===== src/rtl/piso_tx.sv =====
// -----------------------------------------------------------------------------
// piso_tx : parallel-in / serial-out transmitter.
//
// A word offered on parallel_in is captured when load_valid & load_ready and
// then presented one bit per enabled cycle on serial_out (MSB or LSB first).
// The word after it can be loaded on the same edge that retires the last bit,
// so a stream of words leaves with no idle gap between them.
//
// Parameters
//   WIDTH       parallel word width (2..32)
//   MSB_FIRST   1: bit WIDTH-1 leaves first, 0: bit 0 leaves first
//   IDLE_LEVEL  serial_out level while no word is being shifted
//
// Ports
//   clk           clock, rising edge
//   reset         asynchronous active-high reset
//   parallel_in   word to send, sampled only on accept
//   load_valid    a word is offered
//   load_ready    block can take a word this cycle (combinational)
//   shift_en      advance one bit this cycle, 0 = hold
//   abort         cancel the word in flight
//   serial_out    current serial bit
//   serial_valid  serial_out carries a data bit
//   busy          a word is loaded and not fully shifted
//   done          one-cycle pulse after the last bit of a word completes
// -----------------------------------------------------------------------------
module piso_tx #(
  parameter int unsigned WIDTH      = 8,
  parameter bit          MSB_FIRST  = 1'b1,
  parameter bit          IDLE_LEVEL = 1'b0
) (
  input  logic             clk,
  input  logic             reset,
  input  logic [WIDTH-1:0] parallel_in,
  input  logic             load_valid,
  output logic             load_ready,
  input  logic             shift_en,
  input  logic             abort,
  output logic             serial_out,
  output logic             serial_valid,
  output logic             busy,
  output logic             done
);

  localparam int unsigned     CW   = $clog2(WIDTH);
  localparam logic [CW-1:0]   LAST = CW'(WIDTH - 1);

  typedef enum logic {IDLE, SHIFT} state_e;

  state_e           state_q;
  logic [WIDTH-1:0] sreg_q;
  logic [CW-1:0]    cnt_q;
  logic             done_q;

  logic             last_bit;
  logic             accept;
  logic [WIDTH-1:0] sreg_shifted;

  // The last bit retires this edge; this is the only point in SHIFT where a
  // new word may be taken, which is what makes back-to-back words gapless.
  assign last_bit   = (state_q == SHIFT) && (cnt_q == LAST) && shift_en && !abort;
  assign load_ready = (state_q == IDLE) || last_bit;
  assign accept     = load_valid && load_ready;

  // Move the register toward the output end so the next bit is always at the
  // same tap.
  assign sreg_shifted = MSB_FIRST ? {sreg_q[WIDTH-2:0], 1'b0}
                                  : {1'b0, sreg_q[WIDTH-1:1]};

  always_ff @(posedge clk or posedge reset) begin
    if (reset) begin
      state_q <= IDLE;
      sreg_q  <= '0;
      cnt_q   <= '0;
      done_q  <= 1'b0;
    end else begin
      done_q <= last_bit;
      case (state_q)
        IDLE: begin
          // abort has no meaning here, so a load is still taken
          if (accept) begin
            sreg_q  <= parallel_in;
            cnt_q   <= '0;
            state_q <= SHIFT;
          end
        end
        SHIFT: begin
          if (abort) begin
            state_q <= IDLE;
            sreg_q  <= '0;
          end else if (shift_en) begin
            if (cnt_q == LAST) begin
              if (accept) begin
                sreg_q <= parallel_in;
                cnt_q  <= '0;
              end else begin
                // counter parks at LAST; it only restarts on the next accept
                state_q <= IDLE;
                sreg_q  <= '0;
              end
            end else begin
              sreg_q <= sreg_shifted;
              cnt_q  <= cnt_q + 1'b1;
            end
          end
        end
        default: state_q <= IDLE;
      endcase
    end
  end

  // Outputs decode from registers only.
  assign busy         = (state_q == SHIFT);
  assign serial_valid = (state_q == SHIFT);
  assign serial_out   = (state_q == SHIFT) ? (MSB_FIRST ? sreg_q[WIDTH-1] : sreg_q[0])
                                           : IDLE_LEVEL;
  assign done         = done_q;

endmodule


===== config.mk =====
export PLATFORM = asap7
export DESIGN_NAME = piso_tx
export DESIGN_NICKNAME = d
export VERILOG_FILES = /design/src/rtl/piso_tx.sv
export SDC_FILE = /design/constraint.sdc
export NUM_CORES = 1
export LEC_CHECK = 0
export ABC_AREA = 1
export BUFFER_PORTS_ARGS = -buffer_cell BUFx2_ASAP7_75t_R
export CAP_MARGIN = 20
export CORE_MARGIN = 1
export CORE_UTILIZATION = 45
export CORNER = WC
export CTS_BUF_LIST = BUFx8_ASAP7_75t_R
export CTS_CLUSTER_SIZE = 10
export DETAILED_ROUTE_END_ITERATION = 12
export PLACE_DENSITY = 0.64
export SYNTH_ARGS = -nofsm -noshare
export SYNTH_HDL_FRONTEND = slang
export SYNTH_SLANG_ARGS = --single-unit

===== constraint.sdc =====
# times in ps, capacitances in fF
create_clock -name clk -period 712 [get_ports clk]
set_input_delay 35.6 -clock clk [delete_from_list [all_inputs] [get_ports clk]]
set_output_delay 35.6 -clock clk [all_outputs]
set_load 10 [all_outputs]

# Word-level counts from Yosys, hierarchy flattened
# Index checks and enable logic that the tools add are counted.
[totals] reg_bits=13 in_bits=13 output_inout_bits=5 elab_cells=36
[classes] addsub=1 n_eq_ne=5 muxes=17 n_bitwise=1 n_reduce_logical=8
[op_table] operator="8-bit two-way mux" n=5
[op_table] operator="8-bit case mux with 2 select lines" n=1
[op_table] operator="3-bit two-way mux" n=4
[op_table] operator="2-bit != test, second input constant" n=3
[op_table] operator="3-bit case mux with 2 select lines" n=1
[op_table] operator="1-bit two-way mux" n=5
[op_table] operator="1-bit logical AND" n=4
[op_table] operator="2-bit AND reduction" n=2
[op_table] operator="3-bit by 1-bit adder with 3-bit output, second input constant" n=1
[op_table] operator="3-bit equality test, second input constant" n=1
[op_table] operator="3-bit != test, second input constant" n=1
[op_table] operator="1-bit case mux with 2 select lines" n=1
[op_table] operator="1-bit logical NOT" n=1
[op_table] operator="1-bit logical OR" n=1
[op_table] operator="1-bit inverter" n=1

# Depth between registers and ports, before layout
# Gate-level depths: netlist (run 1).
[logic_depth] depth_word=11 depth_mapped=7 ltp_nobuf=7

# Worst setup path after synthesis (run 1)
# No wires, ideal clock.
[synth_timing] path_type="register to register" start="register cnt_q[0]" end="register cnt_q[1]" setup_ps=36.2 arrival_time_ps=348.6 required_time_ps=675.8 path_slack_ps=327.2 path_stages_with_launch=8 path_buffers=0 cell_sequence="DFFASRHQNx1 NOR2x1 NAND2x1 NAND2x1 AND2x2 AOI21x1 OAI21x1 NAND2x1"
[synth_via] elab_chain_len=11 word_cells_on_any_way=12 cone_classes="add/sub (1); eq/ne (1); mux (5); reduce/logical (5)"
[synth_lines] item="start, declared" line="52" text="logic [CW-1:0] cnt_q;"
[synth_lines] item="start signal, assigned" line="103" text="cnt_q <= cnt_q + 1'b1;"
[synth_lines] item="3-bit equality test *" line="61" text="assign last_bit = (state_q == SHIFT) && (cnt_q == LAST) && shift_en && !abort;"
[synth_lines] item="1-bit logical AND * (3 in a row)" line="61"
[synth_lines] item="1-bit logical OR *" line="62" text="assign load_ready = (state_q == IDLE) || last_bit;"
[synth_lines] item="net load_ready" line="36" text="output logic load_ready,"
[synth_lines] item="1-bit logical AND *" line="63" text="assign accept = load_valid && load_ready;"
[synth_lines] item="3-bit two-way mux *"
[synth_lines] item="3-bit two-way mux" line="92" text="if (cnt_q == LAST) begin"
[synth_lines] item="3-bit two-way mux" line="91" text="end else if (shift_en) begin"
[synth_lines] item="3-bit two-way mux" line="88" text="if (abort) begin"
[synth_lines] item="3-bit case mux with 2 select lines *" line="78" text="case (state_q)"
# The timed path passes the listed nets; every way through them passes the cells marked *. The select of a mux whose other input is x is not followed.
# A chain may end at the register's enable or synchronous reset.

# Final worst setup path (run 1)
[layout_timing] start="register state_q, in the netlist busy" end="output load_ready"
[layout_via] elab_chain_len=4 word_cells_on_any_way=5 cone_classes="bitwise (1); reduce/logical (4)"
[layout_lines] item="start, declared" line="50" text="state_e state_q;"
[layout_lines] item="start signal, assigned" line="72" text="state_q <= IDLE;"
[layout_lines] item="start signal, assigned" line="84" text="state_q <= SHIFT;"
[layout_lines] item="start signal, assigned" line="89" text="state_q <= IDLE;"
[layout_lines] item="1-bit logical AND (3 in a row)" line="61"
[layout_lines] item="1-bit logical OR *" line="62"
[layout_lines] item="end, declared" line="36"
# Mark *: on every way between the ends. The rest lies on a longest branch, timed or not.

==> metrics.yaml, run 1 <==
worst_setup_path:
  critical-path-max-stage-delay_ps: 128
  cp.arrival_ps: 429
  path_cells: "INVx1, NAND2x1, AND2x2, BUFx2"
  slowest_stage: "DFFASRHQNx1"
  critPathCaptureType: "output port"
  path_max_fanout: 14
  startpoint_type: "flip-flop"
  cp.buffers_inverters: 2
  cp.required_ps: 676
  critPathKind: "reg -> out"
  critical-path-top-delay-family: "buffers and inverters"
yosys:
  yosys_most_used_dff: "DFFASRHQNx1"
  synth_top_area_share_pct: 35.6
  synth_cell_types: 23
  yosys-top-cells-area: "DFFASRHQNx1, AND2x2, AOI21x1"
  synthCells: 116
  yosys_warnings: 1
  ys_top_cells_by_count: "INVx1, AND2x2, DFFASRHQNx1, NOR2x1, AOI21x1"
  syn_area_um2: 13.9
  avgSynthCellArea_um2: 0.119
  ys_async_sr_fraction_pct: 100
  synth-seq-area-share_pct: 35.6
  yosysMostFrequentCell: "INVx1"
  synth_top_area_cell: "DFFASRHQNx1"
  ys_ff_latch: 13
floorplan:
  core_um2: 29.7
  die_x_um: 7.55
  dieArea_um2: 57.0
  start_util_pct: 46.6
  core.rowCount: 20
  ios: 18
  die_y_um: 7.55
clocking:
  cts_tree: "done"
  cts_hold_buffers: 0
  clk_latency_ps: 61
  cts_buffers: 3
  cts_setup_buffers: 0
  cts-resized-gates: 0
  clk_path_buf_depth: 2
  root_buffer: "BUFx8"
  clk_pin_slew_ps: 18
  htreeDepth: 1
  clock-sinks: 13
grt:
  grt_util_m2_pct: 12.6
  grt_pass1_vias: 921
  busiest_layer: "M2"
  grtUsageTotal_pct: 5.47
  use_m4_pct: 1.94
  overflow: 0
  grt_max_degree: 17
  grt_first_pass_wirelength_um: 404
  gr-usage-m3_pct: 10.2
sta:
  worst_slew_pin_slew_ps: 178
  min_period_ps: 465
  final_hold_viol_count: 0
  post-route-period-util_pct: 65.3
  rsz0062_at_grt: "no"
  report.final.slew_viol_count: 0
  setup_tns_ps: 0
  fin_worst_skew_ps: 1.58
  setup_viol: 0
  maxSlewHeadroom_pct: 44.4
  max_freq_mhz: 2150
detailed_routing:
  first_pass_iters: 2
  ant_nets: 0
  drcViolationCount: 0
  wl_um: 238
  drt_iter0_markers: 7
  num_vias: 973
  via_per_inst: 5.29
  wl_per_cell_um: 1.29
finish:
  diodes: 0
  seqCellArea_um2: 4.93
  fillers: 183
  multi_input_area_um2: 7.25
  drive_gt1_share_pct: 34.0
  syn2layout_area_growth_pct: 21.7
  finalCoreUtilization_pct: 56.7
  final_nets: 158
pwr:
  p_per_area_nw_per_um2: 7050
  p_leak_nw: 156
  ir_worst_vdd_mv: 3.64
placement:
  gp_congestion: 0.459
  place_hpwl_um: 188
  port_buffers: 17
worst_hold_path:
  hp-class: "in -> async"
job:
  maxCapViolCount: 0
outcome:
  outcome: "complete, no violations"
[path summary, 6_finish.rpt]
check	slack, ps	cells after the start	endpoint	start
min	22	2	cnt_q[0]	reset
max reg2reg	255	5	sreg_q[0]	busy
min reg2reg	96	1	cnt_q[0]	cnt_q[0]
max	247	4	load_ready	busy
min in group clk	23	3	done	shift_en
max in group asynchronous	659	2	cnt_q[2]	reset
[logic make-up after synthesis]
group           synth area share [%]
simple gates                    25.1
compound gates                  27.3
buf+inv                         11.8
flops                           35.6
other cells                    0.316
[metal layers]
metal / share of wire (%) / wire [µm]
M2: 41 / 97
M3: 47 / 112
M4: 6.7 / 16
M5: 4.6 / 11
M6: 0 / 0
M7: 0 / 0
[cells in the final DEF (no fill, tap or decap), drive strengths merged]
master	Yosys	routed
AND2	15	15
AND3	1	1
AO21	2	2
AOI21	11	11
AOI211	1	1
AOI22	1	1
BUF	5	20
DFFASRHQN	13	13
INV	26	27
NAND2	6	6
NOR2	13	13
OA21	9	9
OA22	1	1
OAI21	8	8
OR2	2	2
OR3	1	1
TIEHI	1	13
[area by class of cell]
type | count | area share, %
repair buffers | 17 | 7.35
multi-input cells | 71 | 43.0
tie cells | 13 | 3.37
well taps | 40 | 6.92
clock buffers | 3 | 3.11
flip-flops and latches | 13 | 29.2
inverters | 26 | 6.75
clock inverters | 1 | 0.260
[power breakdown]
part	leakage [nW]	switching, mW	internal [mW]
Sequential	29.9	0.00605	0.0281
Combinational	115	0.0407	0.0265
Clock	10.3	0.00596	0.0114
Total	156	0.0527	0.0659
[through the flow]
stage                     hold WS (ps)  std cells  power [mW]  worst slack, ps  instance area [µm²]
after floorplan                   49.3        128      0.0973              327                 14.4
after global placement            87.7        180       0.101              261                 16.3
after detailed placement          89.3        180       0.102              254                 16.3
after CTS                         23.5        184       0.120              245                 16.9
after global routing              24.9        184       0.124              230                 16.9
final                             21.7        184       0.119              247                 16.9
[sequential cells by signal, summed over array words and instances (netlist names)]
name	count
done	1
sreg_q	8
cnt_q	3
busy	1
[worst reg2reg max path: cells and delay by family (launching register included)]
kind	cells	stage delay, ps
buf+inv	2	113
flops	1	133
simple gates	1	62
compound gates	2	121
No activity file was read; power rests on OpenSTA's default activity.
==> run 2, diff against run 1 <==
--- a/config.mk
+++ b/config.mk
@@ -14,7 +14,7 @@
 export CTS_BUF_LIST = BUFx8_ASAP7_75t_R
 export CTS_CLUSTER_SIZE = 10
 export DETAILED_ROUTE_END_ITERATION = 12
-export PLACE_DENSITY = 0.64
+export PLACE_DENSITY = 0.67
 export SYNTH_ARGS = -nofsm -noshare
 export SYNTH_HDL_FRONTEND = slang
 export SYNTH_SLANG_ARGS = --single-unit
==> constraint.sdc (replaced) <==
# times in ps, capacitances in fF
create_clock -name clk -period 400 [get_ports clk]
set_input_delay 20 -clock clk [delete_from_list [all_inputs] [get_ports clk]]
set_output_delay 20 -clock clk [all_outputs]
set_load 10 [all_outputs]
==> run 2 against run 1 <==
- combinational power is 89% higher
- setup slack worse by 230 ps
- wire length is 2.9% lower
- via count is 1.1% lower
- largest power group unchanged
==> metrics.yaml, run 2 (same netlist as run 1, synthesis figures left out) <==
grt:
  grtUsageTotal_pct: 5.58
  overflow: 0
  grt_max_degree: 17
  grt_pass1_vias: 972
  grt_first_pass_wirelength_um: 409
detailed_routing:
  via_per_inst: 5.09
  first_pass_iters: 2
  drt_iter0_markers: 24
  ant_nets: 0
  num_vias: 962
  drcViolationCount: 0
  wl_um: 231
  wl_per_cell_um: 1.22
clocking:
  cts_buffers: 3
  cts_tree: "done"
  htreeDepth: 1
  clk_latency_ps: 61
  clk_path_buf_depth: 2
  clk_pin_slew_ps: 19
  root_buffer: "BUFx8"
  clock-sinks: 13
pwr:
  p_sw_share_pct: 43.9
  pwr-share-comb_pct: 58.7
  p_sw_uw: 94.9
  p_leak_nw: 162
  p_clk_share_pct: 14.3
  intPower_uw: 121
  p_seq_share_pct: 27.0
  ir_worst_vdd_mv: 7.36
  p_per_area_nw_per_um2: 12500
finish:
  largest_register_ff_count: 8
  fin_cells: 189
  reg_top3: "sreg_q x8, cnt_q x3"
  layout_commonest_cell: "INVx1"
  top_register: "sreg_q"
  drive_gt1_share_pct: 36.9
  final_area_um2: 17.2
  diodes: 0
  layout_common_cells: "INVx1, BUFx2, AND2x2"
  final_nets: 163
  syn2layout_area_growth_pct: 24.5
worst_setup_path:
  cp.buffers_inverters: 1
  rr_endpoint: "sreg_q[2]"
  reg2reg_from: "busy"
  startpoint_type: "flip-flop"
  reg2regPathDepth: 7
  cp.depth: 5
  critical-path-top-delay-family: "simple AND/OR/NAND/NOR gates"
  slowest_stage: "DFFASRHQNx1"
  cp.required_ps: 380
  reg2reg_setup_slack_ps: 24
  startpoint: "cnt_q[0]"
  setup.worst_path.end: "load_ready"
  path_max_fanout: 3
  path_cells: "NOR2x1, NAND2x1, NAND2x1, AND2x2, BUFx2"
  critPathCaptureType: "output port"
  critPathKind: "reg -> out"
  critPathMostFrequentCell: "NAND2x1"
  cp.arrival_ps: 364
  critical-path-max-stage-delay_ps: 107
sta:
  maxSlewHeadroom_pct: 46.8
  setup_tns_ps: 0
  fin_worst_skew_ps: 1.91
  worst_slew_pin_slew_ps: 170
  min_period_ps: 384
  rsz0062_at_grt: "no"
  post-route-period-util_pct: 95.9
  final_hold_viol_count: 0
  fin_ws_ps: 16.2
  setup_viol: 0
  report.final.slew_viol_count: 0
  max_freq_mhz: 2610
  whs_ps: 2.42
outcome:
  outcome: "complete, no violations"
placement:
  gp_congestion: 0.473
  post-place-ws_ps: 18.2
  dpl_cell_area_um2: 16.7
  numPlacedInstances: 185
  place_hpwl_um: 188
  port_buffers: 17
floorplan:
  die_x_um: 7.55
  dieArea_um2: 57.0
  die_y_um: 7.55
  ios: 18
  core_um2: 29.7
  core.rowCount: 20
  start_util_pct: 46.6
worst_hold_path:
  hp-class: "in -> async"
job:
  maxCapViolCount: 0
==> run 2: how the worst min path moves through the flow <==
stage / from / to / slack, ps
2_1_floorplan: reset / busy / 34
3_3_place_gp: shift_en / done / 72
3_5_place_dp: shift_en / done / 71
4_1_cts: shift_en / done / 4
5_1_grt: shift_en / done / 6
6_report: reset / sreg_q[6] / 2
==> run 2: final cells by class <==
type	instances	area, µm²
clock inverter	1	0.0437
clock buffer	3	0.525
multi-input combinational	71	7.25
tie	13	0.569
timing repair buffer	22	1.62
tap	40	1.17
fill	181	12.5
inverter	26	1.15
sequential	13	4.93
==> run 2: power groups by stage <==
stage / logic (mW) / registers [mW] / clock network (mW)
3_5_place_dp: 0.127 / 0.0589 / 0
5_1_grt: 0.134 / 0.0595 / 0.0325
6_report: 0.127 / 0.0584 / 0.0308
2_1_floorplan: 0.115 / 0.0577 / 0
3_3_place_gp: 0.126 / 0.0586 / 0
4_1_cts: 0.128 / 0.0583 / 0.0314
==> run 2: repair_timing <==
item,CTS,global route
resized for setup,0,2
hold buffers,0,0
setup buffers,0,0
endpoints found under the setup margin,0,1
==> run 2: stage by stage <==
step                util, %  power (mW)
floorplan                 -       0.173
global placement       56.0       0.185
detailed placement     56.0       0.186
CTS                    57.9       0.217
global route           58.0       0.226
finish                 58.0       0.216
==> run 2: layer usage <==
layer / GRT usage [%] / routed length, µm / up-vias
M7: 0 / 0 / -
M5: 3.45 / 16 / 0
M6: 0 / 0 / 0
M3: 10.6 / 107 / 42
M4: 1.51 / 13 / 18
M2: 11.9 / 93 / 496
M1: - / - / 406
==> run 3, diff against run 2 <==
--- a/config.mk
+++ b/config.mk
@@ -8,6 +8,7 @@
 export ABC_AREA = 1
 export BUFFER_PORTS_ARGS = -buffer_cell BUFx2_ASAP7_75t_R
 export CAP_MARGIN = 20
+export CORE_ASPECT_RATIO = 1.1
 export CORE_MARGIN = 1
 export CORE_UTILIZATION = 45
 export CORNER = WC
==> run 3 against run 2 <==
- sequential share of layout area is 0.48 points lower
- wire length is 2.2% higher
- clock skew is 0.19 ps lower
- non-clock buffer count is 2 higher
- global-route usage is 0.18 points higher
- critical endpoint unchanged
- largest cell class unchanged
==> metrics.yaml, run 3 (same netlist as run 1, synthesis figures left out) <==
floorplan:
  core.rowCount: 21
  die_y_um: 7.82
  die_x_um: 7.29
  start_util_pct: 46.6
  core_um2: 29.7
  dieArea_um2: 57.0
  ios: 18
detailed_routing:
  num_vias: 973
  via_per_inst: 5.04
  m4WireLength_um: 15
  top_layer_used: "M5"
  wl_um: 236
  first_pass_iters: 2
  wl_m3_um: 112
  drcViolationCount: 0
  drt_iter0_markers: 9
  wl_per_cell_um: 1.22
  wirelength_m2_um: 91
  ant_nets: 0
pwr:
  pwr-share-comb_pct: 59.5
  total_power_uw: 221
  p_sw_share_pct: 43.4
  p_clk_share_pct: 14.0
  p_seq_share_pct: 26.5
  p_per_area_nw_per_um2: 12600
  intPower_uw: 125
  ir_worst_vdd_mv: 7.37
  p_sw_uw: 95.6
  p_leak_nw: 168
finish:
  largest_register_ff_count: 8
  fillers: 175
  reg_top3: "sreg_q x8, cnt_q x3"
  layout_common_cells: "INVx1, BUFx2, AND2x2"
  final_nets: 165
  top_register: "sreg_q"
  drive_gt1_share_pct: 37.7
  layout_commonest_cell: "INVx1"
  diodes: 0
  syn2layout_area_growth_pct: 26.6
grt:
  grt_first_pass_wirelength_um: 410
  grtUsageTotal_pct: 5.76
  grt_max_degree: 17
  grt_pass1_vias: 993
  overflow: 0
clocking:
  cts_tree: "done"
  cts_hold_buffers: 0
  htreeDepth: 1
  clk_latency_ps: 61
  clk_pin_slew_ps: 18
  cts_buffers: 3
  clk_path_buf_depth: 2
  clock-sinks: 13
  root_buffer: "BUFx8"
sta:
  max_freq_mhz: 2600
  setup_viol: 0
  rsz0062_at_grt: "no"
  fin_ws_ps: 16.0
  fin_worst_skew_ps: 1.72
  min_period_ps: 384
  setup_tns_ps: 0
  post-route-period-util_pct: 96.0
  maxSlewHeadroom_pct: 45.2
  final_hold_viol_count: 0
  report.final.slew_viol_count: 0
  worst_slew_pin_slew_ps: 175
worst_setup_path:
  path_max_fanout: 10
  cp.arrival_ps: 364
  cp.required_ps: 380
  reg2reg_from: "busy"
  critPathKind: "reg -> out"
  rr_endpoint: "sreg_q[2]"
  reg2reg_setup_slack_ps: 17
  startpoint_type: "flip-flop"
  reg2regPathDepth: 7
  critPathCaptureType: "output port"
placement:
  post-place-ws_ps: 6.49
  place_hpwl_um: 188
  port_buffers: 17
  gp_congestion: 0.508
outcome:
  outcome: "complete, no violations"
worst_hold_path:
  hp-class: "in -> async"
job:
  maxCapViolCount: 0
==> run 3: cell types whose count changed in the layout (fill, tap and decap cells not counted), sizes merged <==
cell	previous run	this run
BUF	25	27
==> run 3: how the worst max path moves through the flow <==
stage	startpoint	end	slack, ps	depth (start not counted)
4_1_cts	busy	load_ready	6	5
2_1_floorplan	cnt_q[0]	cnt_q[1]	15	7
3_5_place_dp	busy	sreg_q[2]	6	7
3_3_place_gp	busy	sreg_q[2]	14	7
6_report	busy	load_ready	16	5
5_1_grt	busy	sreg_q[7]	3	7
==> run 3: routing by layer <==
metal | global-route usage (%) | vias up
M1 | - | 410
M2 | 12.1 | 513
M3 | 11.0 | 33
M4 | 1.96 | 17
M5 | 3.35 | 0
M6 | 0 | 0
M7 | 0 | -
==> run 3: cell type report <==
cell class / count / area (µm²) / share of cell area (%)
multi-input combinational: 71 / 7.25 / 41.3
clock buffer: 3 / 0.525 / 2.99
clock inverter: 1 / 0.0437 / 0.249
inverter: 26 / 1.15 / 6.57
timing repair buffer: 24 / 1.85 / 10.6
tap: 42 / 1.22 / 6.98
tie: 13 / 0.569 / 3.24
sequential: 13 / 4.93 / 28.1
==> run 3: power by group through the flow <==
stage / registers [mW] / logic, mW / clock network (mW)
after floorplan: 0.0577 / 0.115 / 0
after global placement: 0.0594 / 0.129 / 0
after detailed placement: 0.0595 / 0.129 / 0
after CTS: 0.0587 / 0.132 / 0.0311
after global routing: 0.0593 / 0.137 / 0.0323
final: 0.0585 / 0.131 / 0.0308
==> run 3: stage by stage <==
stage,cells,util [%],hold WS [ps],instance area [µm²]
after floorplan,128,-,33.7,14.4
after global placement,188,56.8,71.2,16.9
after detailed placement,188,56.8,73.4,16.9
after CTS,193,59.0,6.51,17.5
after global routing,193,59.1,7.28,17.5
final,193,59.1,4.21,17.5
==> run 3: timing repair <==
item                       in CTS  in global routing
gates cloned                    0                  0
resized for setup               1                  1
pin swaps                       0                  0
setup buffers                   1                  0
setup endpoints to repair       1                  1
==> run 3: critical path: stages (launching register included) <==
cell         delay (ps)
DFFASRHQNx1         113
INVx2                34
BUFx3                48
NAND2x1              22
AND2x2               39
BUFx3                45
